[src/rtl/mem_access_unit.sv]
// MEM-stage data-memory sequencer for the pipelined LC-3b: byte lane steering,
// LDI/STI pointer indirection and pipeline stall until each access completes.

package lc3b_types;
  typedef struct packed {
    logic       mem_read;
    logic       mem_write;
    logic [1:0] mem_byte_enable;
    logic       is_ldi;
    logic       is_sti;
  } lc3b_control_word;
endpackage

module mem_access_unit
  import lc3b_types::*;
#(
  parameter bit INDIRECT_EN = 1'b1
) (
  input  logic             clk,
  input  logic             rst_n,
  input  logic             in_valid,
  input  lc3b_control_word in_ctrl,
  input  logic [15:0]      in_addr,
  input  logic [15:0]      in_wdata,
  output logic [15:0]      dmem_address,
  output logic             dmem_read,
  output logic             dmem_write,
  output logic [15:0]      dmem_wdata,
  output logic [1:0]       dmem_byte_enable,
  input  logic [15:0]      dmem_rdata,
  input  logic             dmem_resp,
  output logic             mem_stall,
  output logic             mem_done,
  output logic [15:0]      wb_data
);

  // state | meaning
  // IDLE  | no access in flight; capture a new memory op
  // IND   | pointer read for LDI/STI
  // ACC   | final data access (read or write)
  // DONE  | one-cycle completion; same instruction still on inputs
  typedef enum logic [1:0] {IDLE, IND, ACC, DONE} state_t;

  state_t           state_q, state_d;
  lc3b_control_word ctrl_q;
  logic [15:0]      addr_q, data_q, ptr_q;

  logic        mem_op, want_ind, via_ind, word_op, is_rd, is_wr;
  logic [15:0] acc_base, acc_addr;
  logic [1:0]  lane_be;
  logic [7:0]  rd_byte;

  assign mem_op   = in_valid & (in_ctrl.mem_read | in_ctrl.mem_write);
  assign want_ind = INDIRECT_EN & (in_ctrl.is_ldi | in_ctrl.is_sti);
  assign via_ind  = INDIRECT_EN & (ctrl_q.is_ldi | ctrl_q.is_sti);
  assign word_op  = (ctrl_q.mem_byte_enable == 2'b11);
  // Read wins if both strobes were requested.
  assign is_rd    = ctrl_q.mem_read;
  assign is_wr    = ctrl_q.mem_write & ~ctrl_q.mem_read;

  assign acc_base = via_ind ? ptr_q : addr_q;
  assign acc_addr = word_op ? {acc_base[15:1], 1'b0} : acc_base;
  assign lane_be  = acc_base[0] ? 2'b10 : 2'b01;
  assign rd_byte  = acc_base[0] ? dmem_rdata[15:8] : dmem_rdata[7:0];

  always_comb begin
    state_d          = state_q;
    dmem_address     = 16'h0000;
    dmem_read        = 1'b0;
    dmem_write       = 1'b0;
    dmem_wdata       = 16'h0000;
    dmem_byte_enable = 2'b00;
    mem_stall        = 1'b0;
    mem_done         = 1'b0;
    case (state_q)
      IDLE: begin
        if (mem_op) begin
          mem_stall = 1'b1;
          state_d   = want_ind ? IND : ACC;
        end
      end
      IND: begin
        mem_stall        = 1'b1;
        dmem_read        = 1'b1;
        dmem_address     = {addr_q[15:1], 1'b0};
        dmem_byte_enable = 2'b11;
        if (dmem_resp) state_d = ACC;
      end
      ACC: begin
        mem_stall        = 1'b1;
        dmem_address     = acc_addr;
        dmem_byte_enable = word_op ? 2'b11 : lane_be;
        if (is_rd) begin
          dmem_read = 1'b1;
        end else if (is_wr) begin
          dmem_write = 1'b1;
          dmem_wdata = word_op ? data_q : {data_q[7:0], data_q[7:0]};
        end
        if (dmem_resp) state_d = DONE;
      end
      DONE: begin
        mem_done = 1'b1;
        state_d  = IDLE;
      end
      default: state_d = IDLE;
    endcase
  end

  always_ff @(posedge clk or negedge rst_n) begin
    if (!rst_n) begin
      state_q <= IDLE;
      ctrl_q  <= '0;
      addr_q  <= 16'h0000;
      data_q  <= 16'h0000;
      ptr_q   <= 16'h0000;
      wb_data <= 16'h0000;
    end else begin
      state_q <= state_d;
      if (state_q == IDLE && mem_op) begin
        ctrl_q <= in_ctrl;
        addr_q <= in_addr;
        data_q <= in_wdata;
      end
      if (state_q == IND && dmem_resp) ptr_q <= dmem_rdata;
      if (state_q == ACC && dmem_resp && is_rd)
        wb_data <= word_op ? dmem_rdata : {8'h00, rd_byte};
    end
  end

endmodule

[config.mk]
export PLATFORM = asap7
export DESIGN_NAME = mem_access_unit
export DESIGN_NICKNAME = d
export VERILOG_FILES = /design/src/rtl/mem_access_unit.sv
export SDC_FILE = /design/constraint.sdc
export NUM_CORES = 1
export LEC_CHECK = 0
export BUFFER_PORTS_ARGS = -buffer_cell BUFx2_ASAP7_75t_R
export CORE_MARGIN = 0.75
export CORE_UTILIZATION = 50
export CORNER = TC
export CTS_CLUSTER_DIAMETER = 10
export CTS_CLUSTER_SIZE = 12
export DETAILED_ROUTE_END_ITERATION = 6
export PLACE_DENSITY_LB_ADDON = 0.12
export SYNTH_ARGS = -nofsm -noshare
export SYNTH_HDL_FRONTEND = slang
export SYNTH_SLANG_ARGS = --single-unit
[constraint.sdc]
# times in ps, capacitances in fF
create_clock -name clk -period 330 [get_ports clk]
set_input_delay 33 -clock clk [delete_from_list [all_inputs] [get_ports clk]]
set_output_delay 33 -clock clk [all_outputs]
set_load 2 [all_outputs]
# --- Word level (Yosys, flattened, before mapping) ---
# Index checks and enable logic that the tools add are counted.
totals:
  out_inout_bits: 54
  regBits: 72
  elab_cells: 55
  input_bits: 58
classes:
  n_bitwise: 6
  reduce_logical: 7
  muxes: 25
  eq_ne: 7
ops:
  columns: ["op", "count"]
  rows:
  - ["$mux W16", 6]
  - ["$pmux W16 S2", 1]
  - ["$mux W2", 6]
  - ["$mux W8", 1]
  - ["$pmux W2 S4", 1]
  - ["$mux W1", 7]
  - ["$eq A2 B2 Y1 const B", 3]
  - ["$ne A2 B2 Y1 const B", 3]
  - ["$logic_and A1 B1 Y1", 4]
  - ["$pmux W1 S2", 2]
  - ["$pmux W2 S2", 1]
  - ["$or A1 B1 Y1", 3]
  - ["$reduce_and A3 Y1", 1]
  - ["$and A1 B1 Y1", 2]
  - ["$eq A2 B1 Y1 const B", 1]
  - ["$logic_not A2 Y1", 1]
  - ["$reduce_or A2 Y1", 1]
  - ["$not A1 Y1", 1]

# --- Longest topological paths before layout ---
# Gate-level depths: netlist of run 1.
logic_depth:
  word_depth: 5
  depth_mapped: 7
  ltp_nobuf: 4

# --- Worst setup path before layout of run 1 ---
# Ideal clock, no wire load.
synth_timing:
  path_kind: "register -> output"
  startpoint: "register state_q[1]"
  endpoint: "output port dmem_wdata[14]"
  arrival_ps: 229.3
  slack_ps: 67.7
  n_path_buf: 1
  stages_incl_launch_ff: 6
  required_time_ps: 297.0
  path_cell_list: "DFFASRHQNx1 -> INVx2 -> AND2x2 -> AND3x2 -> BUFx4f -> OA211x2"
synth_between:
  elab_chain_len: 2
synth_rtl:
  columns: ["item", "line", "text"]
  rows:
  - ["start: declaration", "44", "state_t state_q, state_d;"]
  - ["start signal: assignment", "118", "state_q <= state_d;"]
  - ["$eq A2 B2 Y1", "75", "case (state_q)"]
  - ["$mux W16", "75", null]
  - ["end: declaration", "28", "output logic [15:0] dmem_wdata,"]
# No other way between the ends.

# --- Worst setup path in the final report of run 1 ---
layout_timing:
  startpoint: "register state_q[0]"
  endpoint: "output port dmem_address[8]"
layout_between:
  elab_chain_len: 2
  word_cells_on_any_way: 3
  cone_classes: "2 x eq/ne; 1 x mux"
layout_rtl:
  columns: ["item", "line", "text"]
  rows:
  - ["$eq A2 B2 Y1 / $eq A2 B1 Y1 (equally long branches)", "75", null]
  - ["$pmux W16 S2 (*)", "75", null]
  - ["end: declaration", "25", "output logic [15:0] dmem_address,"]
# Mark *: on every way between the ends. The rest lies on a longest branch, timed or not.

==> impl_metrics.tcl, run 1 <==
set metrics [dict create \
    run_status "finished, final reports clean" \
    ff2ff_setup_slack_ps 43 \
    synth_cell_type_count 28 \
    worstMarginPinSlew_ps 143 \
    ys_seq_area_share_pct 51.8 \
    fin_crit_ps 319 \
    drtIter0Drc 138 \
    worstSetupEndpointType "primary output" \
    rows 37 \
    cellPowerDensity_nw_per_um2 18900 \
    crit_type "flip-flop to primary output" \
    cap_violations 0 \
    cts.sinks 72 \
    leakagePower_nw 54.0 \
    num_antenna_cells 0 \
    max_clock_freq_mhz 3130 \
    finalSetupTns_ps 0 \
    dp_hpwl_um 783 \
    vias 4375 \
    wl_m3_um 618 \
    ys.flop_type "DFFASRHQNx1" \
    synth-seq-cells 72 \
    drc 0 \
    yosys_warnings 1 \
    synthTopCellsByCount "DFFASRHQNx1, NOR2x1, AO21x1" \
    grt_max_degree 73 \
    fin_crit_sh_pct 96.7 \
    clk_pin_slew_worst_paths_ps 37 \
    dieHeight_um 11.8 \
    dieArea_um2 138 \
    root_buffer "BUFx2" \
    drt-total-wl_um 1190 \
    nets 706 \
    p_total_w 0.00142 \
    synth_area_per_cell_um2 0.151 \
    dp_slack_ps 44.9 \
    grt_util_all_layers_pct 10.6 \
    start_kind "flip-flop" \
    overflow 0 \
    synth.top_cells.by_area "DFFASRHQNx1, NOR2x1, AO21x1" \
    synth-async-reset-ratio_pct 100 \
    synth_top_area_share_pct 51.8 \
    syn2layout_area_growth_pct 43.1 \
    start_util_pct 51.4 \
    fin_skew_ps 6.21 \
    grt_pass1_wl_um 1870 \
    clk_latency_ps 65 \
    critPathRequiredTime_ps 297 \
    rsz0062_at_grt "yes" \
    io_pins 112 \
    routedWlPerCell_um 1.64 \
    route.m4.wl_um 109 \
    holdWs_ps 4.42 \
    place.port_buffers 111 \
    final_layout_size_suffix_gt1_share_pct 45.6 \
    arrival_ps 286 \
    peakVddDrop_mv 7.70 \
    gp_congestion 0.561 \
    final-hold-violation-count 0 \
    die_w_um 11.8 \
    htree_levels 3 \
    synthCells 350 \
    cts_tree "built" \
    layout_setup_ws_ps 11.0 \
    cts.path.max_buffers 2 \
    m2_length_um 400 \
    stdcell_count 727 \
    ant_nets 0 \
    min_path_type "input port to flip-flop" \
    critPathMaxFanout 6 \
    place_inst 592 \
    synth_area_um2 52.7 \
    setup_viol 0 \
    vias_per_cell 6.02 \
    core_um2 102 \
    cts_buffers 9 \
    synth.most_common_cell "DFFASRHQNx1" \
    synth_top_area_cell "DFFASRHQNx1" \
    grt_pass1_vias 4185 \
    maxSlewViolCount 0 \
    slew_headroom_pct 55.4 \
    dr.pass1.iters 4 \
]
## path summary, 6_finish.rpt
check                                    start  depth (start not counted)              end
worst min register to register      wb_data[2]                          1       wb_data[2]
worst max-delay path                state_q[0]                          6  dmem_address[8]
worst max register to register      state_q[1]                          8        addr_q[6]
min in group asynchronous                rst_n                          4      wb_data[10]
worst min-delay path            dmem_rdata[11]                          3        ptr_q[11]
max in group asynchronous                rst_n                          4        data_q[9]
## registers in the layout (all words and copies together), names as in the netlist
register / flops
wb_data: 16
addr_q: 16
is_rd: 1
data_q: 16
state_q: 2
ctrl_q: 5
ptr_q: 16
## power by group
part / internal [W] / total (W) / switching [W] / leakage, nW
Sequential: 0.000431 / 0.000541 / 0.000110 / 12.3
Combinational: 0.000357 / 0.000718 / 0.000361 / 39.8
Clock: 0.0000702 / 0.000163 / 0.0000933 / 1.84
## metal layers
| layer | up-vias | track usage, % | part of all wire (%) |
|---|---|---|---|
| M1 | 1685 | - | - |
| M2 | 2310 | 22.7 | 34 |
| M3 | 296 | 21.9 | 52 |
| M4 | 84 | 2.92 | 9.2 |
| M5 | 0 | 4.31 | 5.1 |
| M6 | 0 | 0 | 0 |
| M7 | - | 0 | 0 |
## placed cells by master, fill, tap and decap left out, drive strengths merged
cell       instances
OAI22             15
AND3              14
AO221              1
NAND2             20
BUF              249
OA21               9
AOI22              8
NOR2              59
AOI21              1
OR2                2
AND4               2
INV               40
OR3                3
OA211              9
AND2              10
AO211              1
DFFASRHQN         72
TIEHI             72
AO21              66
## worst max-delay path: stages (launching register included)
cell and delay, ps:
DFFASRHQNx1 83, INVx1 24, AND2x4 27, NOR2x2 17, BUFx3 27, OAI22x1 14
BUFx2 25
## final cells by class
cell class / count / area [um2]
inverters: 37 / 1.63
fillers: 571 / 27.1
repair buffers: 236 / 17.9
tie cells: 72 / 3.15
flip-flops and latches: 72 / 27.3
multi-input cells: 220 / 21.7
clock buffers: 13 / 1.31
well taps: 74 / 2.16
clock inverters: 3 / 0.262
## cells by family (layout without fill, tap and decap cells)
logic type	Yosys count	count (layout)	synth area share, %
AOI/OAI and AO/OA	110	110	22.3
buffers and inverters	58	289	7.55
DFF	72	72	51.8
other	1	72	0.0830
and+or+nand+nor	109	110	18.3
## timing repair
| action | in CTS | in global routing |
|---|---|---|
| hold buffers | 91 | 13 |
| pin swaps | 1 | 4 |
| endpoints found under the setup margin | 34 | 25 |
| cloned | 0 | 1 |
| endpoints found under the hold margin | 142 | 15 |
| resized for setup | 1 | 12 |
| setup buffers | 8 | 6 |
## stage by stage
stage,cell area (um2),utilization (%)
global placement,64.5,62.9
global route,75.4,73.6
floorplan,55.8,-
detailed placement,64.5,62.9
CTS,73.6,71.8
finish,75.4,73.6
(Power assumes the default switching activity.)
==> inputs of run 2 (changes only) <==
Clock period 330 ps to 365 ps, I/O delays scaled along.
==> run 2 against run 1 <==
Final area down 4.8%; clock-buffer cell count down 1; global-route usage down 0.17 points; highest routed layer unchanged.
==> impl_metrics.tcl, run 2 (synthesized netlist as in run 1, its figures left out) <==
set metrics [dict create \
    run_status "finished, final reports clean" \
    cellPowerDensity_nw_per_um2 17100 \
    fill_cells 536 \
    critPathMaxFanout 15 \
    netSwitchingPower_w 0.000495 \
    finalSetupTns_ps 0 \
    route.m4.wl_um 102 \
    ff2ff_setup_slack_ps 69 \
    cts_buffers 9 \
    root_buffer "BUFx2" \
    cts.sinks 72 \
    max_clock_freq_mhz 2900 \
    nets 666 \
    fin_skew_ps 6.68 \
    clkPwrFrac_pct 11.6 \
    slowest_delay_ps 74 \
    grt_max_degree 47 \
    final_core_util_pct 70.1 \
    final_layout_size_suffix_gt1_share_pct 42.1 \
    clk_latency_ps 65 \
    cap_violations 0 \
    gp_congestion 0.556 \
    worstSetupEndpointType "primary output" \
    leakagePower_nw 49.4 \
    overflow 0 \
    slew_headroom_pct 49.4 \
    fin_crit_ps 345 \
    io_pins 112 \
    maxSlewViolCount 0 \
    p_seq_share_pct 39.7 \
    peakVddDrop_mv 6.30 \
    dp_hpwl_um 810 \
    combPwrFrac_pct 48.7 \
    start_kind "flip-flop" \
    postLayoutCellArea_um2 71.8 \
    final-hold-violation-count 0 \
    place.port_buffers 111 \
    cts.path.max_buffers 2 \
    final_common_cell "BUFx2" \
    grt_pass1_wl_um 1840 \
    drt-total-wl_um 1150 \
    m2_length_um 401 \
    switching_share_pct 40.3 \
    num_antenna_cells 0 \
    dieArea_um2 138 \
    holdWs_ps 3.89 \
    grt_pass1_vias 4023 \
    dieHeight_um 11.8 \
    mostFrequentLayoutCells "BUFx2, DFFASRHQNx1, TIEHIx1, NOR2x1, AO21x1" \
    routedWlPerCell_um 1.67 \
    crit_type "flip-flop to primary output" \
    drc 0 \
    setup_viol 0 \
    worstMarginPinSlew_ps 162 \
    crit_chain "INVx2 -> AND4x1 -> NOR2x2 -> OAI22x1 -> BUFx2" \
    grt_util_all_layers_pct 10.4 \
    die_w_um 11.8 \
    drtIter0Drc 158 \
    p_int_w 0.000734 \
    fin_crit_sh_pct 94.5 \
    vias_per_cell 6.05 \
    rsz0062_at_grt "no" \
    arrival_ps 309 \
    min_path_type "input port to flip-flop" \
    core_um2 102 \
    dr.pass1.iters 3 \
    wl_m3_um 588 \
    start_util_pct 51.4 \
    htree_levels 3 \
    critPathRequiredTime_ps 329 \
    rows 37 \
    dpl_cell_area_um2 64.4 \
    syn2layout_area_growth_pct 36.2 \
    clk_pin_slew_worst_paths_ps 36 \
    cp_slowest_cell "DFFASRHQNx1" \
    ant_nets 0 \
    vias 4158 \
    cts_tree "built" \
]
==> run 2: area by class of cell <==
class	instances	area [um2]	share of cell area, %
sequential	72	27.3	38.0
clock buffer	12	1.21	1.69
timing repair buffer	197	14.7	20.4
clock inverter	4	0.306	0.426
multi-input combinational	219	21.4	29.8
tie	72	3.15	4.39
inverter	37	1.63	2.27
tap	74	2.16	3.01
==> run 2: metal layers <==
layer | GRT usage [%] | share of wire, %
M2 | 22.6 | 35
M3 | 21.6 | 51
M4 | 3.19 | 8.9
M5 | 3.61 | 4.7
M6 | 0 | 0
M7 | 0 | 0
==> run 2: repair_timing <==
action | in CTS | in global routing
endpoints found under the hold margin | 88 | 20
resized for setup | 0 | 0
setup buffers | 3 | 0
endpoints found under the setup margin | 1 | 0
hold buffers | 61 | 16
==> run 2: critical path: cells and delay by family (launching register included) <==
kind / cells / cell delay (ps)
simple gates: 2 / 83
flops: 1 / 74
buf+inv: 2 / 50
compound gates: 1 / 27
==> run 2: path summary, 6_finish.rpt <==
| check | from | endpoint | depth (start not counted) |
|---|---|---|---|
| worst max-delay path | state_q[1] | dmem_address[9] | 5 |
| worst min-delay path | in_wdata[10] | data_q[10] | 3 |
| worst max register to register | state_q[1] | addr_q[6] | 7 |
| worst min register to register | wb_data[3] | wb_data[3] | 1 |
| max in group asynchronous | rst_n | ctrl_q[3] | 4 |
| min in group asynchronous | rst_n | wb_data[11] | 3 |
==> run 2: stage by stage <==
| stage | instances | setup slack, ps | power, W |
|---|---|---|---|
| CTS | 671 | 23.9 | 0.00123 |
| global route | 687 | 9.38 | 0.00127 |
| floorplan | 421 | 99.2 | 0.000954 |
| finish | 687 | 20.0 | 0.00123 |
| global placement | 591 | 83.4 | 0.00107 |
| detailed placement | 591 | 76.6 | 0.00107 |
==> run 2: power by group through the flow <==
stage	registers [W]	logic [W]	clock network, W
after global placement	0.000501	0.000566	0
after floorplan	0.000484	0.000470	0
after global routing	0.000496	0.000629	0.000150
after detailed placement	0.000501	0.000572	0
after CTS	0.000488	0.000597	0.000144
final	0.000488	0.000599	0.000142
==> inputs of run 3 (changes only) <==
==> constraint.sdc (replaced) <==
# times in ps, capacitances in fF
create_clock -name clk -period 365 [get_ports clk]
set_input_delay 18.25 -clock clk [delete_from_list [all_inputs] [get_ports clk]]
set_output_delay 18.25 -clock clk [all_outputs]
set_load 2 [all_outputs]
==> run 3 against run 2 <==
Combinational power is 2% higher; final area grew 5.6%; sequential cell count unchanged; clock skew up 0.21 ps; die area unchanged; largest power group unchanged; total power increased by 1.2%; highest routed layer unchanged; register-to-register slack better by 6 ps; first-iteration DRC count down 33%; sequential power rose by 1%; largest cell class unchanged.
==> impl_metrics.tcl, run 3 (synthesized netlist as in run 1, its figures left out) <==
set metrics [dict create \
    start_util_pct 51.4 \
    fill_cells 542 \
    nets 722 \
    run_status "finished, final reports clean" \
    core_um2 102 \
    fin_crit_sh_pct 95.5 \
    regArea_um2 27.3 \
    wl_m3_um 644 \
    place.port_buffers 111 \
    cts_tree "built" \
    cts.sinks 72 \
    cap_violations 0 \
    whs_endpoint "wb_data[15]" \
    critPathRequiredTime_ps 347 \
    dr.pass1.iters 4 \
    crit_type "flip-flop to primary output" \
    root_buffer "BUFx2" \
    cts_buffers 9 \
    route.m4.wl_um 119 \
    m2_length_um 416 \
    worstMarginPinSlew_ps 165 \
    max_clock_freq_mhz 2870 \
    grt_util_all_layers_pct 11.1 \
    rsz0062_at_grt "no" \
    dp_hpwl_um 810 \
    gp_congestion 0.551 \
    grt_pass1_vias 4264 \
    setup_viol 0 \
    arrival_ps 330 \
    drc 0 \
    dp_slack_ps 89.3 \
    fin_crit_ps 349 \
    io_pins 112 \
    multi_input_area_um2 21.4 \
    final_layout_size_suffix_gt1_share_pct 46.9 \
    place_inst 591 \
    final_common_cell "BUFx2" \
    vias_per_cell 5.94 \
    finalSetupTns_ps 0 \
    die_w_um 11.8 \
    vias 4411 \
    ant_nets 0 \
    slew_headroom_pct 48.4 \
    rows 37 \
    cts.path.max_buffers 2 \
    worstHoldStart "dmem_rdata[15]" \
    drtIter0Drc 106 \
    drt-total-wl_um 1230 \
    final-hold-violation-count 0 \
    layout_setup_ws_ps 16.4 \
    clk_pin_slew_worst_paths_ps 35 \
    min_path_type "input port to flip-flop" \
    grt_pass1_wl_um 1950 \
    num_antenna_cells 0 \
    leakagePower_nw 53.1 \
    ctsResizeCount 0 \
    ff2ff_setup_slack_ps 75 \
    peakVddDrop_mv 6.42 \
    grt_max_degree 39 \
    clk_latency_ps 64 \
    dieArea_um2 138 \
    final_core_util_pct 74.0 \
    reg2reg_to "addr_q[3]" \
    overflow 0 \
    mostFrequentLayoutCells "BUFx2, DFFASRHQNx1, TIEHIx1, NOR2x1, AO21x1" \
    r2r-start "state_q[0]" \
    ff2ff_path_depth 6 \
    htree_levels 3 \
    fin_skew_ps 6.88 \
    worstSetupEndpointType "primary output" \
    dieHeight_um 11.8 \
    maxSlewViolCount 0 \
    start_kind "flip-flop" \
    min_path_cells 4 \
    cellPowerDensity_nw_per_um2 16400 \
    critPathMaxFanout 38 \
    routedWlPerCell_um 1.65 \
    syn2layout_area_growth_pct 43.9 \
    stdcell_count 743 \
]
==> run 3: changes by cell type in the layout (fill, tap and decap cells not counted) <==
cell / delta
BUFx2: +59
BUFx10: -1
BUFx3: -1
BUFx8: +1
INVx3: -1
INVx4: -1
==> run 3: cell type report <==
type                       count  area share, %
clock buffer                  14           1.75
clock inverter                 2          0.192
inverter                      37           2.15
multi-input combinational    219           28.2
sequential                    72           36.0
tap                           74           2.85
tie                           72           4.15
timing repair buffer         253           24.7
==> run 3: through the flow <==
step	cell area [um2]	hold WS [ps]	power [W]
finish	75.8	2.74	0.00124
global route	75.8	0.00166	0.00129
CTS	74.6	0.0463	0.00123
detailed placement	64.4	43.2	0.00107
global placement	64.4	42.9	0.00107
floorplan	55.8	-2.91	0.000954
==> run 3: what timing repair did <==
action / in CTS / in global routing
setup endpoints to repair: 0 / 1
endpoints found under the hold margin: 107 / 15
hold buffers: 119 / 15
setup buffers: 0 / 2
==> run 3: worst max path at each step <==
stage	from	slack (ps)	endpoint	depth (start not counted)
final	state_q[0]	16	mem_stall	5
after global routing	state_q[0]	0.4	mem_stall	5
after CTS	state_q[0]	15	mem_stall	5
after detailed placement	state_q[1]	89	wb_data[12]	4
after global placement	state_q[0]	94	mem_stall	5
after floorplan	state_q[1]	117	dmem_wdata[14]	5
==> run 3: routing by layer <==
metal  part of all wire (%)  vias up  GRT usage, %
M1                        -     1715             -
M2                       34     2318          24.0
M3                       52      303          23.5
M4                      9.7       75          3.19
M5                      3.8        0          3.37
M6                        0        0             0
M7                        0        -             0
==> run 3: critical path: stages (launching register included) <==
cell	delay, ps
DFFASRHQNx1	97
AND3x1	37
OA21x2	37
BUFx6f	44
OR3x1	27
BUFx2	21
==> run 3: power by group <==
part | switching (W) | internal [W]
sequential | 0.000102 | 0.000390
clock | 0.0000795 | 0.0000595
combinational | 0.000318 | 0.000295
total | 0.000500 | 0.000744
